===== src/rtl/frame_serializer.sv =====
// Unloads a W-bit frame as a stream of bytes, oldest (bits [7:0]) first.
// Ready/valid on both sides; all outputs come from registers.
module frame_serializer #(
  parameter int W  = 128,
  parameter int N  = W / 8,
  parameter int CW = (N > 1) ? $clog2(N) : 1
) (
  input  logic         clk,
  input  logic         rst,
  input  logic [W-1:0] load_data,
  input  logic         load_valid,
  output logic         load_ready,
  output logic [7:0]   byte_out,
  output logic         byte_valid,
  input  logic         byte_ready,
  output logic         byte_last,
  output logic         busy
);

  localparam logic       IDLE = 1'b0;
  localparam logic       SEND = 1'b1;
  localparam logic [CW-1:0] LAST_IDX = CW'(N - 1);

  logic          state_q, state_d;
  logic [W-1:0]  shift_q, shift_d;
  logic [CW-1:0] cnt_q,   cnt_d;

  always_comb begin
    state_d = state_q;
    shift_d = shift_q;
    cnt_d   = cnt_q;
    case (state_q)
      IDLE: begin
        if (load_valid) begin
          shift_d = load_data;
          cnt_d   = '0;
          state_d = SEND;
        end
      end
      default: begin
        if (byte_ready) begin
          if (cnt_q == LAST_IDX) begin
            // Clear on exit so no stale frame data lingers in IDLE.
            state_d = IDLE;
            shift_d = '0;
            cnt_d   = '0;
          end else begin
            shift_d = shift_q >> 8;
            cnt_d   = cnt_q + 1'b1;
          end
        end
      end
    endcase
  end

  always_ff @(posedge clk or negedge rst) begin
    if (!rst) begin
      state_q <= IDLE;
      shift_q <= '0;
      cnt_q   <= '0;
    end else begin
      state_q <= state_d;
      shift_q <= shift_d;
      cnt_q   <= cnt_d;
    end
  end

  assign byte_out   = shift_q[7:0];
  assign byte_valid = (state_q == SEND);
  assign busy       = (state_q == SEND);
  assign load_ready = (state_q == IDLE);
  // Gated by state: for N=1 the counter sits at the last index even in IDLE.
  assign byte_last  = (state_q == SEND) && (cnt_q == LAST_IDX);

endmodule


===== config.mk =====
export PLATFORM = ihp-sg13g2
export DESIGN_NAME = frame_serializer
export DESIGN_NICKNAME = d
export VERILOG_FILES = /design/src/rtl/frame_serializer.sv
export SDC_FILE = /design/constraint.sdc
export NUM_CORES = 1
export LEC_CHECK = 0
export ABC_AREA = 1
export BUFFER_PORTS_ARGS = -buffer_cell sg13g2_buf_2
export CAP_MARGIN = 10
export CORE_MARGIN = 24
export CORE_UTILIZATION = 35
export CTS_CLUSTER_DIAMETER = 40
export DETAILED_ROUTE_END_ITERATION = 7
export SETUP_SLACK_MARGIN = 0.3
export SYNTH_ARGS = -nofsm -noshare
export SYNTH_HDL_FRONTEND = slang
export SYNTH_SLANG_ARGS = --single-unit

===== constraint.sdc =====
create_clock -name clk -period 2 [get_ports clk]
set_input_delay 0.1 -clock clk [delete_from_list [all_inputs] [get_ports clk]]
set_output_delay 0.1 -clock clk [all_outputs]
set_load 0.05 [all_outputs]

==> results of run 1 <==
==> worst max path at each step <==
stage,cells past startpoint,from,to,slack [ps]
after global placement,8,cnt_q[0]$_DFFE_PN0P_,shift_q[33]$_DFFE_PN0P_,600
final,4,busy$_DFF_PN0_,byte_valid,530
after CTS,4,busy$_DFF_PN0_,busy,510
after detailed placement,8,cnt_q[0]$_DFFE_PN0P_,shift_q[33]$_DFFE_PN0P_,580
after floorplan,9,busy$_DFF_PN0_,shift_q[78]$_DFFE_PN0P_,860
after global routing,4,busy$_DFF_PN0_,byte_valid,410
==> metal layers <==
metal,part of all wire (%),up-vias,GRT usage [%]
Metal1,-,3403,-
Metal2,54,2897,18.1
Metal3,44,101,11.7
Metal4,2.1,4,0.160
Metal5,0.030,-,0
==> cell type report <==
| cell class | instances | share of cell area [%] |
|---|---|---|
| clock buffers | 49 | 8.94 |
| flip-flops and latches | 133 | 38.7 |
| inverters | 11 | 0.399 |
| multi-input cells | 516 | 26.7 |
| clock inverters | 5 | 0.162 |
| repair buffers | 389 | 25.1 |
==> registers in the layout, indices dropped and copies added, names as in the netlist <==
name	count
busy	1
cnt_q	4
shift_q	128
==> Yosys cell counts <==
library cell	number	share of area [%]
buf_2	21	1.6
inv_4	1	0.091
buf_8	7	1.4
nor2b_2	1	0.11
a21oi_1	127	9.6
nand2_1	12	0.73
o21ai_1	130	9.9
inv_1	9	0.41
nand2b_1	1	0.076
nor2_2	10	0.91
inv_2	1	0.061
nand2_2	3	0.27
dfrbpq_1	133	54
nor2_1	112	6.8
nand3_1	120	9.1
buf_1	27	1.6
buf_4	24	2.9
==> cell families after synthesis <==
kind of cell / count (synthesis)
buffers and inverters: 90
AND/OR/NAND/NOR: 259
AO/OA/AOI/OAI: 257
flip-flops: 133
==> metrics by stage <==
stage	hold WS [ps]	cell area (um^2)
floorplan	197	12000
global placement	270	13300
detailed placement	279	13300
CTS	0.348	16800
global route	2.25	16800
finish	3.76	16800
==> cell usage in the layout (no fill, tap or decap) <==
master	netlist	routed
buf_2	21	147
dfrbpq_1	133	133
o21ai_1	130	130
a21oi_1	127	127
dlygate4sd3_1	0	124
nand3_1	120	120
buf_1	27	117
nor2_1	112	112
buf_8	7	33
buf_16	0	16
inv_1	9	14
nand2_1	12	12
nor2_2	10	10
nand2_2	3	3
inv_2	1	1
nor2b_2	1	1
nand2b_1	1	1
inv_4	1	1
buf_4	24	1
==> power groups by stage <==
stage                     sequential [mW]  combinational, mW  clock [mW]
after floorplan                      5.57               2.11           0
after global placement               5.71               2.66           0
after detailed placement             5.71               2.71           0
after CTS                            5.70               2.87        3.39
after global routing                 5.79               3.24        3.52
final                                5.69               2.86        3.36
==> tightest hold or removal path, cell delays in order <==
cell and delay (ps):
buf_2 60, o21ai_1 110, a21oi_1 70
==> impl_results.md, run 1 <==
- Iter 0 DRT Violations: 338
- CTS tree: built
- Critical Path AT: 1370 ps
- Placed cell count: 925
- Worst reg2reg setup slack: 550 ps
- First-pass DRT Iterations: 4
- Global route total overflow: 0
- Post-DRT Antenna Nets: 0
- Measured slew at the worst slew-check pin: 238 ps
- I/O pin count: 144
- Max stage delay cell, worst path: dfrbpq_1
- # hold bufs at CTS: 124
- Metal2 Routed Length: 16.1 mm
- Reg power frac: 47.7%
- Fin cells: 1103
- N_diodes: 0
- Post-CTS sizing: 0
- # rows: 48
- Crit path kind: reg -> out
- Status: finished, violations left
- Reg2Reg Launch Point: cnt_q[0]$_DFFE_PN0P_
- DRT Wirelength: 29.9 mm
- Hold Fails Final Rpt: 0
- Critical path's top delay family: buffers and inverters
- CTS Buffer Depth: 3
- Starting density of the core: 35.7%
- Final Wtd Congestion: 0.531
- CTS H-Tree Depth: 5
- Number of buffers and inverters on the critical path: 4
- Largest net degree at the start of global routing: 17
- # fillers: 1903
- Final Max Tran Viols: 0
- DP HPWL: 21.7 mm
- Gate Count Post-Synth: 739
- Nets: 1232
- Vias: 6405
- Net Count, Synth: 871
- Critical Path Fanout Max: 8
- Vias in the first global route: 6734
- Global-route wire length before repair: 45.8 mm
- Well Taps: 0
- Internal: 8.80 mW
- Area of the multi-input gates: 0.00448 mm^2
- Min-delay src: load_data[102]
- VDD IR-drop max: 8.88 mV
- Final core utilization: 50.2%
- WL Metal3: 13.1 mm
- Initial antenna violation count: 0
- Part of the Yosys area used for sequential elements: 54.5%
- Pins over their fanout limit: 1
- Num CTS Buffers: 49
- Worst EP required: 1900 ps
- Pre-CTS setup slack: 576 ps
- P_leak: 1190 nW
- R2R Path End: shift_q[49]$_DFFE_PN0P_
- Residual DRC count: 0
- Net switching power: 3.12 mW
- Failing checks: fanout limit
- Hold Path Class: in -> reg
- Area growth syn-to-layout: 40.6%
- Min Tclk post-route: 1470 ps
- Cell Chain, Critical Path: buf_1 -> buf_1 -> buf_1 -> buf_2
- CTS clk-pin slew, worst paths: 20 ps
- Xor/xnor share of the synthesized area: 0%
- Post-synthesis simple-gate area fraction: 18.0%
- Crit path launch type: register
- Reg2reg path depth: 8
- Clock power frac: 28.2%
- Seq cells post-synth: 133
- RSZ-0062 raised after global routing: no
- Fmax: 682 MHz
- Share of cells above drive strength 1: 19.3%
- Synth cell types: 17
- Syn Std Cell Area: 0.0120 mm^2
- PwrDens: 708 mW/mm^2
- Metal4 wire len: 633 um
- Vias per Instance: 5.81
- Total power: 11.9 mW
- Ys Warns: 1
- Worst skew pair latency: 370 ps
- Complex-gate fraction of the synthesized area: 19.5%
- Final worst-path cycle share: 73.3%
- Max cap viols: 0
- Setup slack after layout: 534 ps
- Worst setup EP type: output port
- Main combinational cell family by area after synthesis: compound AO/OA/AOI/OAI gates
- Combinational fraction of design power: 24.0%
- Hold worst-path end: shift_q[102]$_DFFE_PN0P_
- Core ar.: 0.0335 mm^2
- DIE AREA: 0.0542 mm^2
- Routed len/inst: 27.1 um
- Slew headroom: 90.5%
- Width of the die: 233 um
- Worst Skew: 8.36 ps
- FF/Latch Area: 0.00652 mm^2
- Port buffer count: 143
- Switching Share: 26.1%
- Avg Synthesized Cell Area: 16.2 um^2
- Proportion of synthesized area in mux cells: 0%
- Die H: 233 um
- CP max stage delay: 230 ps
- GRT Util Overall: 7.32%
- Clk sinks: 133
- Final setup fails: 0
- Critical Path Most Common Cell: buf_1
- Post-CTS setup buffer count: 0
- Setup TNS: 0 ps
- Hold Path Depth: 3
- Root Buffer: buf_8
Power figures use the tool's default switching activity.
==> run 2, diff against run 1 <==
==> constraint.sdc (replaced) <==
create_clock -name clk -period 1.35 [get_ports clk]
set_input_delay 0.0675 -clock clk [delete_from_list [all_inputs] [get_ports clk]]
set_output_delay 0.0675 -clock clk [all_outputs]
set_load 0.05 [all_outputs]
==> impl_results.md, run 2 (same netlist as run 1, synthesis figures left out) <==
- CTS Buffer Depth: 3 (unchanged)
- Num CTS Buffers: 49 (unchanged)
- Clk sinks: 133 (unchanged)
- Critical Path Fanout Max: 2 (-6)
- # rows: 48 (unchanged)
- Worst setup EP type: output port
- Starting density of the core: 35.7% (unchanged)
- Critical Path AT: 1100 ps (-270 ps)
- Min Tclk post-route: 1170 ps
- Vias in the first global route: 6951 (+3.2%)
- CTS tree: built
- Width of the die: 233 um (unchanged)
- Worst Skew: 5.38 ps (-2.98 ps)
- Iter 0 DRT Violations: 360 (+6.5%)
- DP HPWL: 21.9 mm (+1.0%)
- Most common cell after layout, fill and taps aside: buf_2
- I/O pin count: 144 (unchanged)
- R2R Path End: shift_q[43]$_DFFE_PN0P_
- Vias: 6908 (+7.9%)
- Max reg flops: 128 (unchanged)
- First-pass DRT Iterations: 5 (+1)
- Share of cells above drive strength 1: 33.4% (+14 points)
- Hold Fails Final Rpt: 0 (unchanged)
- Routed len/inst: 28.8 um (+6.4%)
- Crit path kind: reg -> out
- CTS H-Tree Depth: 5 (unchanged)
- Worst skew pair latency: 370 ps (about the same)
- Most frequent cells in the layout: 169 x buf_2, 130 x o21ai_1, 130 x dfrbpq_1, 130 x dlygate4sd3_1, 120 x nand3_1
- Metal3 usage: 11.7% (+0.050 points)
- Post-DRT Antenna Nets: 0 (unchanged)
- Port buffer count: 143 (unchanged)
- Well Taps: 0 (unchanged)
- Crit path launch type: register
- Hold slack: 79.6 ps (+75.9 ps)
- DRT Wirelength: 34.0 mm (+14%)
- Final Max Tran Viols: 0 (unchanged)
- Final Wtd Congestion: 0.530 (-0.23%)
- Most flops, register: shift_q
- RSZ-0062 raised after global routing: yes
- DIE AREA: 0.0542 mm^2 (unchanged)
- Global-route wire length before repair: 47.6 mm (+3.9%)
- Slew headroom: 90.0% (-0.49 points)
- Top Usage Layer GRT: Metal2
- Vias per Instance: 5.86 (+0.99%)
- Area growth syn-to-layout: 69.1%
- VDD IR-drop max: 8.95 mV (+0.73%)
- PwrDens: 1000 mW/mm^2 (+42%)
- Failing checks: fanout limit
- Largest net degree at the start of global routing: 17 (unchanged)
- Core ar.: 0.0335 mm^2 (unchanged)
- Max cap viols: 0 (unchanged)
- Reg2Reg Launch Point: busy$_DFF_PN0_
- CTS clk-pin slew, worst paths: 30 ps (about the same)
- Die H: 233 um (unchanged)
- Measured slew at the worst slew-check pin: 250 ps (+12.3 ps)
- Root Buffer: buf_8
- Global route total overflow: 0 (unchanged)
- N_diodes: 0 (unchanged)
- Reg2reg path depth: 11 (+3)
- P_leak: 1080 nW (-9.3%)
- Residual DRC count: 0 (unchanged)
- Final setup fails: 0 (unchanged)
- Hold Path Class: in -> async
- Metal2 GRT Util: 19.3% (+1.2 points)
- Pins over their fanout limit: 1 (unchanged)
- GRT Util Overall: 7.57% (+0.25 points)
- Setup TNS: 0 ps (unchanged)
- Initial antenna violation count: 0 (unchanged)
- Worst EP required: 1280 ps (-620 ps)
- Grt Metal4 use: 0% (-0.16 points)
- Final worst-path cycle share: 86.3%
- Worst reg2reg setup slack: 190 ps (-360 ps)
- Status: finished, violations left
- Fmax: 858 MHz
- Nets: 1306 (+6.0%)
run 2: cell type report:
type | count | area [um^2]
clock inverter | 5 | 27.2
sequential | 133 | 6520
multi-input combinational | 516 | 4760
fill | 1599 | 13300
clock buffer | 50 | 1510
inverter | 11 | 90.7
timing repair buffer | 463 | 7320
run 2: through the flow:
| step | std cells | util, % | area [um^2] | setup slack, ps | total power [mW] |
|---|---|---|---|---|---|
| after global placement | 943 | 40.2 | 13500 | 197 | 12.5 |
| after global routing | 1178 | 60.3 | 20200 | 95.3 | 21.2 |
| final | 1178 | 60.3 | 20200 | 185 | 20.3 |
| after detailed placement | 943 | 40.2 | 13500 | 138 | 12.6 |
| after CTS | 1152 | 53.8 | 18100 | 150 | 18.6 |
| after floorplan | 739 | - | 12000 | 310 | 11.4 |
run 2: worst max path at each step:
stage                               from                      end  slack [ps]  cells past startpoint
CTS                 cnt_q[1]$_DFFE_PN0P_                byte_last         150                      7
global route        cnt_q[0]$_DFFE_PN0P_                byte_last         100                      7
finish              cnt_q[0]$_DFFE_PN0P_                byte_last         180                      7
detailed placement        busy$_DFF_PN0_  shift_q[33]$_DFFE_PN0P_         140                      6
floorplan                 busy$_DFF_PN0_  shift_q[68]$_DFFE_PN0P_         310                      9
global placement          busy$_DFF_PN0_  shift_q[65]$_DFFE_PN0P_         200                      6
run 2: layer usage:
metal   routed length, um  vias up
Metal1                  -     3557
Metal2              19200     3169
Metal3              13700      182
Metal4               1110        0
Metal5                  0        -
run 2: timing repair:
item | 4_1_cts | 5_1_grt
pin swaps | 23 | 72
endpoints found under the setup margin | 99 | 133
hold buffers | 130 | 0
endpoints found under the hold margin | 130 | 0
setup buffers | 24 | 26
resized for setup | 116 | 215
run 2: critical path, cell delays in order (launching register included):
cell	delay (ps)
dfrbpq_2	180
nand2_2	60
nor2b_2	60
nand2_2	70
buf_8	90
buf_16	70
nor2_2	90
buf_8	110
run 2: report_power, final:
part | switching (mW) | internal [mW] | total [mW]
combinational | 3.16 | 3.65 | 6.81
sequential | 0.736 | 7.79 | 8.52
clock | 1.46 | 3.53 | 4.99
total | 5.36 | 15.0 | 20.3
==> run 3, diff against run 2 <==
--- a/config.mk
+++ b/config.mk
@@ -9,9 +9,10 @@
 export BUFFER_PORTS_ARGS = -buffer_cell sg13g2_buf_2
 export CAP_MARGIN = 10
 export CORE_MARGIN = 24
-export CORE_UTILIZATION = 35
+export CORE_UTILIZATION = 56
 export CTS_CLUSTER_DIAMETER = 40
 export DETAILED_ROUTE_END_ITERATION = 7
+export PLACE_DENSITY = 0.83
 export SETUP_SLACK_MARGIN = 0.3
 export SYNTH_ARGS = -nofsm -noshare
 export SYNTH_HDL_FRONTEND = slang
==> impl_results.md, run 3 (same netlist as run 1, synthesis figures left out) <==
- Initial antenna violation count: 0 (unchanged)
- Die H: 194 um (-17%)
- Final Wtd Congestion: 0.546 (+3.1%)
- Fmax: 736 MHz (-14%)
- Reg2reg path depth: 13 (+2)
- Hold Path Depth: 3
- Most flops, register: shift_q
- Vias: 8284 (+20%)
- Hold Path Class: in -> reg
- Metal4 wire len: 5.63 mm (+410%)
- Reg2Reg Launch Point: cnt_q[1]$_DFFE_PN0P_
- Critical path destination: shift_q[69]$_DFFE_PN0P_
- Max reg flops: 128 (unchanged)
- Number of buffers and inverters on the critical path: 8 (+5)
- First-pass DRT Iterations: 4 (-1)
- CTS Buffer Depth: 3 (unchanged)
- Largest net degree at the start of global routing: 17 (unchanged)
- Metal2 Routed Length: 22.2 mm (+16%)
- Residual DRC count: 0 (unchanged)
- Core ar.: 0.0210 mm^2 (-37%)
- Hold Fails Final Rpt: 0 (unchanged)
- Share of cells above drive strength 1: 28.2% (-5.3 points)
- Worst EP required: 1580 ps (+300 ps)
- Critical Path Start: cnt_q[1]$_DFFE_PN0P_
- Global route total overflow: 0 (unchanged)
- VDD IR-drop max: 21.0 mV (+130%)
- Vias per Instance: 7.11 (+21%)
- DP HPWL: 21.6 mm (-1.4%)
- Post-DRT Antenna Nets: 0 (unchanged)
- # rows: 38 (-21%)
- Final setup fails: 1 (+1)
- Critical path's top delay family: buffers and inverters
- Nets: 1293 (-1.0%)
- DIE AREA: 0.0377 mm^2 (-30%)
- Placed cell count: 935 (-0.85%)
- CTS H-Tree Depth: 5 (unchanged)
- CTS tree: built
- N_diodes: 0 (unchanged)
- Max stage delay cell, worst path: dfrbpq_2
- Setup TNS: -7.93 ps (-7.93 ps)
- Port buffer count: 143 (unchanged)
- Min-delay src: load_data[99]
- Status: finished, violations left
- Width of the die: 194 um (-17%)
- Pins over their fanout limit: 1 (unchanged)
- CTS clk-pin slew, worst paths: 30 ps (about the same)
- Most common cell after layout, fill and taps aside: buf_2
- CP max stage delay: 190 ps (about the same)
- GRT Util Overall: 12.4% (+4.8 points)
- Slew headroom: 88.9% (-1.1 points)
- Max cap viols: 0 (unchanged)
- Iter 0 DRT Violations: 1109 (+210%)
- R2R Path End: shift_q[69]$_DFFE_PN0P_
- Well Taps: 0 (unchanged)
- Cell Chain, Critical Path: nand2_2 -> nor2b_2 -> buf_1 -> nand2_2 -> buf_8 -> buf_1 -> buf_8 -> buf_16 -> buf_16 -> buf_8 -> buf_1 -> nand3_1 -> a21oi_1
- Routed len/inst: 37.3 um (+29%)
- Hold slack: 3.25 ps (-76.4 ps)
- RSZ-0062 raised after global routing: yes
- Setup slack after layout: -7.93 ps (-193 ps)
- Starting density of the core: 57.1% (+21 points)
- P_leak: 384 nW (-64%)
- Area growth syn-to-layout: 59.0%
- Crit path launch type: register
- Min Tclk post-route: 1360 ps (+193 ps)
- Worst skew pair latency: 370 ps (about the same)
- Vias in the first global route: 7236 (+4.1%)
- Critical Path AT: 1590 ps (+490 ps)
- Global-route wire length before repair: 52.7 mm (+11%)
- Crit path kind: reg -> reg
- I/O pin count: 144 (unchanged)
- WL Metal3: 15.6 mm (+14%)
- Measured slew at the worst slew-check pin: 279 ps (+28.8 ps)
- Fin cells: 1165 (-1.1%)
- Worst setup EP type: register
- Worst Skew: 9.27 ps (+3.89 ps)
- Final Max Tran Viols: 0 (unchanged)
- Final worst-path cycle share: 101% (+14 points)
- Most frequent cells in the layout: 175 x buf_2, 130 x o21ai_1, 130 x dlygate4sd3_1
- Failing checks: fanout limit, setup timing
- Clk sinks: 133 (unchanged)
- Worst reg2reg setup slack: -8 ps (-200 ps)
- PwrDens: 1070 mW/mm^2 (+6.6%)
- Critical Path Fanout Max: 7 (+5)
- Num CTS Buffers: 49 (unchanged)
- DRT Wirelength: 43.5 mm (+28%)
- Total stage count of the critical path: 13 (+6)
- Root Buffer: buf_8
## run 3: layout make-up
cell class	instances	area (um^2)
flip-flops and latches	133	6520
repair buffers	450	6350
multi-input cells	516	4540
fillers	468	1940
clock buffers	50	1510
inverters	11	70.8
clock inverters	5	27.2
## run 3: worst min path at each step
stage | to
detailed placement | shift_q[125]$_DFFE_PN0P_
CTS | shift_q[99]$_DFFE_PN0P_
global route | shift_q[99]$_DFFE_PN0P_
floorplan | cnt_q[0]$_DFFE_PN0P_
global placement | shift_q[125]$_DFFE_PN0P_
finish | shift_q[99]$_DFFE_PN0P_
## run 3: power breakdown
group | switching, mW | internal, mW | total [mW]
clock network | 1.61 | 3.53 | 5.14
registers | 0.844 | 7.79 | 8.63
logic | 3.56 | 3.04 | 6.60
total | 6.01 | 14.4 | 20.4
## run 3: metrics by stage
stage          utilization, %  setup WS [ps]  area [um^2]  total power [mW]
2_1_floorplan               -            310        12000              11.4
3_3_place_gp             64.1            231        13400              12.3
6_report                 90.8          -7.93        19000              20.4
5_1_grt                  90.8          -77.4        19000              21.0
3_5_place_dp             64.1            174        13400              12.6
4_1_cts                  83.6            197        17500              18.2
## run 3: per-layer routing
metal   track usage (%)  vias to the layer above  part of all wire [%]
Metal1                -                     3516                     -
Metal2             34.4                     3987                    51
Metal3             16.2                      764                    36
Metal4             1.06                       17                    13
Metal5                0                        -                  0.17
## run 3: worst reg2reg max path, delay by kind of cell (launching register included)
kind	cells	stage delay, ps
AOI/OAI and AO/OA	1	100
buffers and inverters	8	650
DFF	1	190
and+or+nand+nor	4	280
## run 3: repair_timing
action	in CTS	in global routing
setup endpoints to repair	116	134
gates resized for setup	69	151
setup buffers	17	28
gates cloned	0	0
hold buffers	130	0
hold endpoints to repair	130	0
pin swaps	16	57
